--- src/rtl/gray_pkg.sv ---
// Shared Gray-code definitions: default bus width and a reusable binary-to-Gray helper.
package gray_pkg;

   localparam int unsigned GRAY_WIDTH_DEFAULT = 8;
   localparam int unsigned GRAY_MAX_WIDTH     = 64;

   // Reflected-binary encode; narrower buses zero-extend in and truncate out.
   function automatic logic [GRAY_MAX_WIDTH-1:0] to_gray(input logic [GRAY_MAX_WIDTH-1:0] bin);
      return bin ^ (bin >> 1);
   endfunction

endpackage

--- src/rtl/bin2gray_strobed_if.sv ---
// Strobed binary-in / Gray-out bus between a producer (master) and the encoder (slave).
interface bin2gray_strobed_if
   import gray_pkg::*;
#(
   parameter int unsigned WIDTH = GRAY_WIDTH_DEFAULT
) ();

   logic [WIDTH-1:0] a;
   logic             strobe;
   logic [WIDTH-1:0] b;
   logic             b_valid;

   modport master (output a, output strobe, input b, input b_valid);
   modport slave  (input a, input strobe, output b, output b_valid);

endinterface

--- src/rtl/gray_encode_comb.sv ---
// Purely combinational WIDTH-bit binary-to-Gray encoder.
module gray_encode_comb #(
   parameter int unsigned WIDTH = 8
) (
   input  logic [WIDTH-1:0] bin,
   output logic [WIDTH-1:0] gray_c
);

   assign gray_c[WIDTH-1] = bin[WIDTH-1];

   // Each lower Gray bit flags a change between adjacent binary bits.
   for (genvar i = 0; i < int'(WIDTH) - 1; i++) begin : g_bit
      assign gray_c[i] = bin[i+1] ^ bin[i];
   end

endmodule

--- src/rtl/bin2gray_strobed.sv ---
// Strobe-qualified binary-to-Gray encoder; b captures g(a) on strobe, b_valid pulses the update.
module bin2gray_strobed
   import gray_pkg::*;
#(
   parameter int unsigned WIDTH = GRAY_WIDTH_DEFAULT
) (
   input  logic              clk,
   input  logic              rst_n,
   bin2gray_strobed_if.slave bus
);

   logic [WIDTH-1:0] gray_c;
   logic [WIDTH-1:0] b_q;
   logic             b_valid_q;

   gray_encode_comb #(
      .WIDTH (WIDTH)
   ) u_encode (
      .bin    (bus.a),
      .gray_c (gray_c)
   );

   // Capture register; b holds between strobes, b_valid marks the update cycle.
   always_ff @(posedge clk or negedge rst_n) begin
      if (!rst_n) begin
         b_q       <= '0;
         b_valid_q <= 1'b0;
      end else begin
         b_valid_q <= bus.strobe;
         if (bus.strobe) begin
            b_q <= gray_c;
         end
      end
   end

   assign bus.b       = b_q;
   assign bus.b_valid = b_valid_q;

endmodule

--- src/flat_wrapper.sv ---
// flat-port wrapper written by rule: the top's interface ports become plain ports
module bin2gray_strobed_flat import gray_pkg::*;
#(
   parameter int unsigned WIDTH = GRAY_WIDTH_DEFAULT
)
  (clk, rst_n, bus_a, bus_strobe, bus_b, bus_b_valid);
  bin2gray_strobed_if #(.WIDTH(WIDTH)) bus_i ();
  input  logic clk;
  input  logic rst_n;
  input wire logic [$bits(bus_i.a)-1:0] bus_a;
  input wire logic [$bits(bus_i.strobe)-1:0] bus_strobe;
  output wire logic [$bits(bus_i.b)-1:0] bus_b;
  output wire logic [$bits(bus_i.b_valid)-1:0] bus_b_valid;
  assign bus_i.a = bus_a;
  assign bus_i.strobe = bus_strobe;
  assign bus_b = bus_i.b;
  assign bus_b_valid = bus_i.b_valid;
  bin2gray_strobed #(.WIDTH(WIDTH)) u_core (.clk(clk), .rst_n(rst_n), .bus(bus_i));
endmodule
--- config.mk ---
export PLATFORM = asap7
export DESIGN_NAME = bin2gray_strobed_flat
export DESIGN_NICKNAME = d
export VERILOG_FILES = /design/src/rtl/gray_pkg.sv /design/src/rtl/bin2gray_strobed_if.sv /design/src/rtl/gray_encode_comb.sv /design/src/rtl/bin2gray_strobed.sv /design/src/flat_wrapper.sv
export SDC_FILE = /design/constraint.sdc
export NUM_CORES = 1
export LEC_CHECK = 0
export BUFFER_PORTS_ARGS = -buffer_cell BUFx2_ASAP7_75t_R
export CORE_AREA = 1 1 5.1 5.3
export CORNER = BC
export CTS_BUF_LIST = BUFx4_ASAP7_75t_R
export DETAILED_ROUTE_END_ITERATION = 10
export DIE_AREA = 0 0 6.1 6.3
export PLACE_DENSITY_LB_ADDON = 0.25
export SYNTH_ARGS = -nofsm -noshare
export SYNTH_HDL_FRONTEND = slang
export SYNTH_SLANG_ARGS = --single-unit
--- constraint.sdc ---
# times in ps, capacitances in fF
create_clock -name clk -period 95 [get_ports clk]
set_clock_uncertainty 10 [all_clocks]
set_input_delay 9.5 -clock clk [delete_from_list [all_inputs] [get_ports clk]]
set_output_delay 9.5 -clock clk [all_outputs]
set_load 0.5 [all_outputs]
==> results.py, run 1 <==
metrics = {
    "yosys": {
        "yosysSeqAreaShare_pct": 48.45,
        "synth.top_cell.area_share_pct": 48.45,
        "yosysWarnings": 1,
        "synthTopCellsByCount": "DFFASRHQNx1, INVx1, OA21x2",
        "avgSynthCellArea_sq_um": 0.1600,
        "ys_ff_latch": 9,
        "syn_inst": 44,
        "ys_async_sr_fraction_pct": 100.0,
        "synthTopCellsByArea": "DFFASRHQNx1, OA21x2, XNOR2x2",
        "synth_area_sq_um": 7.042,
        "synth-main-ff-cell": "DFFASRHQNx1",
        "yosys.area.top_type": "DFFASRHQNx1",
        "synth.distinct_cells": 12,
    },
    "final_layout": {
        "drive_above_1_share_pct": 61.46,
        "final_nets": 108,
        "multi_input_area_sq_um": 2.785,
        "regArea_sq_um": 3.412,
        "num_antenna_cells": 0,
        "final_core_util_pct": 70.31,
        "area_growth_pct": 63.77,
        "design_area_sq_um": 11.53,
        "nFillCells": 85,
    },
    "floorplan": {
        "dieHeight_um": 6.300,
        "initial_core_util_pct": 42.93,
        "coreArea_sq_um": 16.40,
        "ios": 20,
        "die_area_sq_um": 38.43,
        "core.rowCount": 15,
        "die_x_um": 6.100,
    },
    "global_route": {
        "grtUsageTotal_pct": 4.515,
        "grt_pass1_vias": 575,
        "grt_pass1_wl_um": 216,
        "gr-total-overflow": 0,
        "grt_max_degree": 18,
    },
    "sta": {
        "hold_violations": 0,
        "clock.fmax_ghz": 8.442,
        "layout_min_cycle_time_ps": 118.5,
        "timing.slew.headroom_pct": 80.88,
        "fin_setup_tns_ps": -209.9,
        "finalSetupViolations": 14,
        "slew_violations": 0,
        "period_share_pct": 124.7,
        "tightest_slew_ps": 61.19,
        "finalWorstSetupSlack_ps": -23.45,
        "grt_setup_unrepaired": "yes",
    },
    "status": {
        "status": "complete, but fails checks",
        "violations": "negative setup slack",
    },
    "place": {
        "port_buffers": 19,
        "gp_congestion": 0.4627,
        "place_hpwl_um": 89.50,
        "placed_area_sq_um": 9.244,
    },
    "clock_tree": {
        "numCtsBuffers": 3,
        "clk_latency_ps": 35,
        "clkSinkCount": 9,
        "cts_tree": "built",
        "clk_pin_slew_ps": 11,
        "htreeDepth": 1,
        "cts-root-buf": "BUFx4",
        "cts_buffer_depth": 2,
    },
    "min_path": {
        "hp-start": "bus_a[2]",
        "holdPathStages": 5,
        "whs_endpoint": "u_core.bus.b[1]",
        "holdCritPathClass": "input port to flop",
    },
    "detailed_routing": {
        "avgRoutedWirePerCell_um": 0.9683,
        "drt-pass1-iter-count": 2,
        "vias": 537,
        "ant_nets": 0,
        "drtIter0Drc": 2,
        "wirelength_um": 122,
        "viasPerCell": 4.262,
        "drcViolationCount": 0,
    },
    "setup_path": {
        "worstReg2RegStart": "u_core.bus.b[7]",
        "crit_arrival_ps": 99,
        "path_max_fanout": 2,
        "end_kind": "output pin",
        "reg2reg_depth": 3,
        "startpoint_type": "flop",
        "reg2reg_to": "u_core.bus.b[7]",
        "rrSetupSlack_ps": -8,
        "path_class": "flop to output pin",
        "required_ps": 76,
    },
    "job": {
        "cap_violations": 0,
    },
    "power": {
        "p_leak_nw": 6.042,
        "ir_drop_v": 0.01173,
        "powerDensity_nw_per_um2": 37630,
    },
}
worst max-delay path by stage:
stage,cells after the start,startpoint,endpoint
after detailed placement,3,bus_strobe,u_core.bus.b[0]
final,2,u_core.bus.b[7],bus_b[7]
after floorplan,2,u_core.bus.b[7],u_core.bus.b[7]
after global placement,3,bus_strobe,u_core.bus.b[4]
after global routing,2,u_core.bus.b[7],bus_b[7]
after CTS,2,u_core.bus.b[7],bus_b[7]
repair_timing:
item / in CTS / in global routing
hold endpoints to repair: 18 / 0
resized for setup: 9 / 0
endpoints found under the setup margin: 9 / 13
hold buffers: 18 / 0
setup buffers: 4 / 2
sequential cells by signal, indices dropped and copies added (netlist names):
register and cells:
u_core.bus.b_valid 1, u_core.bus.b 8
report_power, final:
group          switching [mW]  leakage, nW  total, mW  internal [mW]
logic                  0.0520         4.65      0.138         0.0864
registers             0.00529         1.09      0.146          0.141
clock network          0.0499        0.304      0.150         0.0997
routing by layer:
metal	routed length [um]	share of wire, %	up-vias	global-route usage (%)
M3	59	48	29	9.113
M5	12	9.8	0	2.938
M7	0	0	-	0
M2	40	33	275	7.908
M1	-	-	217	-
M4	10	8.2	16	2.179
M6	0	0	0	0
logic make-up after synthesis:
logic type | count (synthesis) | share of synthesized area [%]
other | 1 | 0.6211
buffers and inverters | 11 | 11.39
and+or+nand+nor | 8 | 11.59
xor gates and xnor gates | 7 | 16.56
DFF | 9 | 48.45
AOI/OAI and AO/OA | 8 | 11.39
stage by stage:
step / instances / power [mW] / hold WS, ps / setup WS (ps)
final: 126 / 0.4340 / 2.930 / -23.45
after CTS: 125 / 0.4327 / 3.368 / -23.00
after global placement: 99 / 0.2462 / 4.547 / -6.375
after global routing: 126 / 0.4458 / 4.040 / -26.02
after detailed placement: 99 / 0.2472 / 4.519 / -7.725
after floorplan: 52 / 0.2153 / -17.40 / 9.021
worst max-delay path, cell delays in order (launching register included):
cell and delay [ps]:
DFFASRHQNx1 43, INVx1 9, BUFx3 12
cell usage in the layout (no fill, tap or decap):
| cell | instances |
|---|---|
| BUFx2 | 28 |
| BUFx3 | 14 |
| INVx1 | 9 |
| DFFASRHQNx1 | 9 |
| TIEHIx1 | 9 |
| OA21x2 | 7 |
| NAND2x1 | 5 |
| XNOR2x2 | 4 |
| BUFx4 | 4 |
| XNOR2x1 | 3 |
| NAND2x2 | 2 |
| NOR2x1 | 1 |
| AO21x1 | 1 |
layout make-up:
cell class                      count  area share, %
Clock buffer                        4          3.540
Inverter                            9          3.413
Multi-Input combinational cell     23          24.15
Sequential cell                     9          29.58
Tap cell                           30          7.585
Tie cell                            9          3.413
Timing Repair Buffer               42          28.32
(Power assumes the default switching activity.)
==> run 2, diff against run 1 <==
--- a/config.mk
+++ b/config.mk
@@ -5,7 +5,7 @@
 export SDC_FILE = /design/constraint.sdc
 export NUM_CORES = 1
 export LEC_CHECK = 0
-export BUFFER_PORTS_ARGS = -buffer_cell BUFx2_ASAP7_75t_R
+export BUFFER_PORTS_ARGS = -buffer_cell BUFx3_ASAP7_75t_R
 export CORE_AREA = 1 1 5.1 5.3
 export CORNER = BC
 export CTS_BUF_LIST = BUFx4_ASAP7_75t_R
==> run 2 against run 1 <==
Net effect:
- global-route usage grew 0.60 points
- maximum frequency grew 0.20%
- the flow still finishes with violations (negative setup slack)
- clock-buffer cell count is the same
- register-to-register slack is essentially flat
- highest routed layer unchanged
==> results.py, run 2 (same netlist as run 1, synthesis figures left out) <==
metrics = {
    "global_route": {
        "grtUsageTotal_pct": 5.117,
        "grt_pass1_vias": 577,
        "gr-total-overflow": 0,
        "grt_max_degree": 18,
        "grt_pass1_wl_um": 235,
    },
    "setup_path": {
        "reg2reg_depth": 3,
        "path_class": "flop to output pin",
        "crit_arrival_ps": 99,
        "rrSetupSlack_ps": -7,
        "worstReg2RegStart": "u_core.bus.b[7]",
        "required_ps": 76,
        "reg2reg_to": "u_core.bus.b[7]",
        "startpoint_type": "flop",
        "path_max_fanout": 2,
        "end_kind": "output pin",
    },
    "detailed_routing": {
        "drtIter0Drc": 4,
        "ant_nets": 0,
        "viasPerCell": 4.254,
        "dr_wl_m4_um": 13,
        "vias": 536,
        "avgRoutedWirePerCell_um": 1.095,
        "drt-pass1-iter-count": 2,
        "drcViolationCount": 0,
        "wl_m2_um": 38,
        "wirelength_um": 138,
        "route.m3.wl_um": 74,
    },
    "min_path": {
        "hp-start": "bus_a[2]",
        "holdCritPathClass": "input port to flop",
        "whs_endpoint": "u_core.bus.b[1]",
        "holdPathStages": 5,
    },
    "final_layout": {
        "drive_above_1_share_pct": 61.46,
        "area_growth_pct": 65.84,
        "largest_reg_flops": 8,
        "mostFrequentLayoutCells": "BUFx3, BUFx2, INVx1, DFFASRHQNx1, TIEHIx1",
        "nFillCells": 94,
        "num_antenna_cells": 0,
        "design_area_sq_um": 11.68,
        "multi_input_area_sq_um": 2.785,
        "layout_commonest_cell": "BUFx3",
        "final_nets": 108,
        "regArea_sq_um": 3.412,
    },
    "sta": {
        "tightest_slew_ps": 43.48,
        "period_share_pct": 124.4,
        "finalWorstSetupSlack_ps": -23.22,
        "hold_violations": 0,
        "timing.slew.headroom_pct": 86.41,
        "grt_setup_unrepaired": "yes",
        "finalSetupViolations": 14,
        "clock.fmax_ghz": 8.459,
        "layout_min_cycle_time_ps": 118.2,
        "fin_setup_tns_ps": -218.7,
        "worst_hold_slack_ps": 1.390,
        "slew_violations": 0,
    },
    "floorplan": {
        "initial_core_util_pct": 42.93,
        "die_area_sq_um": 38.43,
        "ios": 20,
        "dieHeight_um": 6.300,
        "core.rowCount": 15,
        "die_x_um": 6.100,
        "coreArea_sq_um": 16.40,
    },
    "place": {
        "gp_congestion": 0.4678,
        "place_hpwl_um": 90.10,
        "placed_area_sq_um": 9.521,
        "port_buffers": 19,
        "pre_cts_ws_ps": -1.267,
    },
    "clock_tree": {
        "clkSinkCount": 9,
        "clk_pin_slew_ps": 10,
        "cts_buffer_depth": 2,
        "htreeDepth": 1,
        "cts-root-buf": "BUFx4",
        "clk_latency_ps": 35,
        "numCtsBuffers": 3,
        "cts_resized": 0,
        "cts_tree": "built",
    },
    "status": {
        "status": "complete, but fails checks",
        "violations": "negative setup slack",
    },
    "power": {
        "p_leak_nw": 6.260,
        "clockPowerShare_pct": 34.0,
        "power_switching_mw": 0.1080,
        "internal-power_mw": 0.3294,
        "ir_drop_v": 0.01114,
        "powerDensity_nw_per_um2": 37450,
        "swShare_pct": 24.68,
        "combPwrFrac_pct": 32.6,
        "seqPwrFrac_pct": 33.4,
    },
    "job": {
        "cap_violations": 0,
    },
}
[run 2: cell count changes in the layout (fill, tap and decap cells not counted)]
cell / previous run / this run
BUFx2: 28 / 18
BUFx3: 14 / 24
[run 2: power by group through the flow]
stage / Combinational (mW) / Clock, mW / Sequential [mW]
floorplan: 0.0674 / 0 / 0.148
global placement: 0.108 / 0 / 0.148
detailed placement: 0.109 / 0 / 0.148
CTS: 0.140 / 0.151 / 0.146
global route: 0.149 / 0.157 / 0.147
finish: 0.143 / 0.149 / 0.146
[run 2: how the worst max path moves through the flow]
stage               cells after the start              end  slack (ps)             from
floorplan                               2  u_core.bus.b[7]           9  u_core.bus.b[7]
global placement                        4  u_core.bus.b[5]          -1         bus_a[5]
detailed placement                      4  u_core.bus.b[5]          -1         bus_a[5]
CTS                                     2         bus_b[7]         -26  u_core.bus.b[7]
global route                            2         bus_b[0]         -27  u_core.bus.b[0]
finish                                  2         bus_b[7]         -23  u_core.bus.b[7]
[run 2: critical path, cell delays in order (launching register included)]
cell	delay [ps]
DFFASRHQNx1	43
INVx1	9
BUFx3	12
[run 2: cell type report]
| cell class | count | share of cell area [%] |
|---|---|---|
| clock buffer | 4 | 3.496 |
| tap | 30 | 7.491 |
| tie | 9 | 3.371 |
| sequential | 9 | 29.21 |
| inverter | 9 | 3.371 |
| timing repair buffer | 42 | 29.21 |
| multi-input combinational | 23 | 23.85 |
[run 2: timing repair]
item / in CTS / in global routing
hold buffers: 18 / 0
pin swaps: 0 / 0
endpoints found under the setup margin: 9 / 13
endpoints found under the hold margin: 18 / 0
setup buffers: 4 / 4
[run 2: through the flow]
stage | cells | utilization [%] | power, mW
finish | 126 | 71.20 | 0.4374
floorplan | 52 | - | 0.2153
detailed placement | 99 | 58.04 | 0.2572
global placement | 99 | 58.04 | 0.2563
CTS | 125 | 70.67 | 0.4369
global route | 126 | 71.20 | 0.4528
[run 2: layer usage]
layer  up-vias  share of wire [%]  GRT usage, %
M7           -                  0             0
M6           0                  0             0
M5           0                8.0         3.700
M4          18                9.4         2.638
M3          28                 54         10.50
M2         273                 28         8.255
M1         217                  -             -
==> run 3, diff against run 2 <==
--- a/config.mk
+++ b/config.mk
@@ -12,6 +12,7 @@
 export DETAILED_ROUTE_END_ITERATION = 10
 export DIE_AREA = 0 0 6.1 6.3
 export PLACE_DENSITY_LB_ADDON = 0.25
+export RECOVER_POWER = 50
 export SYNTH_ARGS = -nofsm -noshare
 export SYNTH_HDL_FRONTEND = slang
 export SYNTH_SLANG_ARGS = --single-unit
==> run 3 against run 2 <==
Net effect:
- worst setup slack unchanged
- the run still ends with negative setup slack unresolved
- combinational power barely moved
- power hardly changed
- final cell count is the same
- via count unchanged
- register-to-register slack barely moved
- worst hold slack unchanged
- sequential power is essentially flat
- flip-flop and latch count is the same
- maximum frequency did not move
- highest routed layer unchanged
- sequential share of layout area barely moved
==> results.py, run 3 (same netlist as run 1, synthesis figures left out) <==
metrics = {
    "min_path": {
        "holdCritPathClass": "input port to flop",
        "whs_endpoint": "u_core.bus.b[1]",
        "holdPathStages": 5,
        "hp-start": "bus_a[2]",
    },
    "detailed_routing": {
        "drt-pass1-iter-count": 2,
        "vias": 536,
        "viasPerCell": 4.254,
        "wirelength_um": 138,
        "avgRoutedWirePerCell_um": 1.095,
        "drcViolationCount": 0,
        "drtIter0Drc": 4,
        "ant_nets": 0,
    },
    "floorplan": {
        "initial_core_util_pct": 42.93,
        "core.rowCount": 15,
        "die_x_um": 6.100,
        "die_area_sq_um": 38.43,
        "dieHeight_um": 6.300,
        "coreArea_sq_um": 16.40,
        "ios": 20,
    },
    "final_layout": {
        "nFillCells": 95,
        "final_core_util_pct": 71.11,
        "mostFrequentLayoutCells": "BUFx3, BUFx2, INVx1, DFFASRHQNx1, TIEHIx1",
        "drive_above_1_share_pct": 61.46,
        "area_growth_pct": 65.63,
        "regArea_sq_um": 3.412,
        "multi_input_area_sq_um": 2.785,
        "layout_commonest_cell": "BUFx3",
        "num_antenna_cells": 0,
        "largest_reg_flops": 8,
        "design_area_sq_um": 11.66,
        "final_nets": 108,
    },
    "sta": {
        "period_share_pct": 124.4,
        "grt_setup_unrepaired": "yes",
        "timing.slew.headroom_pct": 86.41,
        "finalWorstSetupSlack_ps": -23.22,
        "hold_violations": 0,
        "tightest_slew_ps": 43.48,
        "finalSetupViolations": 14,
        "layout_min_cycle_time_ps": 118.2,
        "clock.fmax_ghz": 8.459,
        "slew_violations": 0,
    },
    "setup_path": {
        "path_delay_family": "flip-flops",
        "crit_buf_inv": 2,
        "critPathMaxStageDelay_ps": 43,
        "path_class": "flop to output pin",
        "reg2reg_to": "u_core.bus.b[7]",
        "path_cells": "INVx1, BUFx3",
        "required_ps": 76,
        "path_max_fanout": 2,
        "worstReg2RegStart": "u_core.bus.b[7]",
        "rrSetupSlack_ps": -7,
        "slowest_stage": "DFFASRHQNx1",
        "startpoint_type": "flop",
        "crit_arrival_ps": 99,
        "end_kind": "output pin",
        "reg2reg_depth": 3,
    },
    "clock_tree": {
        "cts_resized": 0,
        "clk_pin_slew_ps": 10,
        "clkSinkCount": 9,
        "htreeDepth": 1,
        "cts-root-buf": "BUFx4",
        "numCtsBuffers": 3,
        "clk_latency_ps": 35,
        "cts_tree": "built",
        "cts_buffer_depth": 2,
    },
    "status": {
        "violations": "negative setup slack",
        "status": "complete, but fails checks",
    },
    "global_route": {
        "grt_pass1_vias": 577,
        "grtUsageTotal_pct": 5.117,
        "grt_pass1_wl_um": 235,
        "grt_max_degree": 18,
        "gr-total-overflow": 0,
    },
    "power": {
        "total_power_mw": 0.4370,
        "ir_drop_v": 0.01113,
        "powerDensity_nw_per_um2": 37470,
        "p_leak_nw": 6.238,
    },
    "place": {
        "pre_cts_ws_ps": -1.267,
        "placed_area_sq_um": 9.521,
        "gp_congestion": 0.4678,
        "port_buffers": 19,
        "place_hpwl_um": 90.10,
    },
    "job": {
        "cap_violations": 0,
    },
}
## run 3: tightest hold or removal path, stage by stage
cell	delay (ps)
BUFx3	12
XNOR2x1	8
BUFx2	12
NAND2x1	5
OA21x2	11
## run 3: worst max-delay path by stage
| stage | start | end | slack [ps] | cells past startpoint |
|---|---|---|---|---|
| 6_report | u_core.bus.b[7] | bus_b[7] | -23 | 2 |
| 5_1_grt | u_core.bus.b[0] | bus_b[0] | -27 | 2 |
| 4_1_cts | u_core.bus.b[7] | bus_b[7] | -26 | 2 |
| 3_5_place_dp | bus_a[5] | u_core.bus.b[5] | -1 | 4 |
| 3_3_place_gp | bus_a[5] | u_core.bus.b[5] | -1 | 4 |
| 2_1_floorplan | u_core.bus.b[7] | u_core.bus.b[7] | 9 | 2 |
## run 3: power breakdown
part / internal [mW] / switching, mW
Clock: 0.0997 / 0.0490
Sequential: 0.141 / 0.00518
Combinational: 0.0887 / 0.0537
Total: 0.329 / 0.108
## run 3: layer usage
layer	wire, um	global-route usage, %	vias up
M7	0	0	-
M6	0	0	0
M5	11	3.700	0
M4	13	2.638	18
M3	74	10.50	28
M2	38	8.255	273
M1	-	-	217
## run 3: per-stage QoR
step                hold slack (ps)  setup TNS [ps]  cells
global placement              3.896          -1.171     99
floorplan                    -17.40               0     52
finish                        1.390          -218.7    126
detailed placement            3.295          -2.583     99
global route                  2.146          -261.1    126
CTS                           1.288          -208.1    125
## run 3: area by class of cell
cell class,instances,area share [%]
sequential,9,29.25
timing repair buffer,42,29.13
multi-input combinational,23,23.88
tap,30,7.500
clock buffer,4,3.500
inverter,9,3.375
tie,9,3.375
## run 3: what timing repair did
item,4_1_cts,5_1_grt
setup buffers,4,4
setup endpoints to repair,9,13
hold buffers,18,0
hold endpoints to repair,18,0
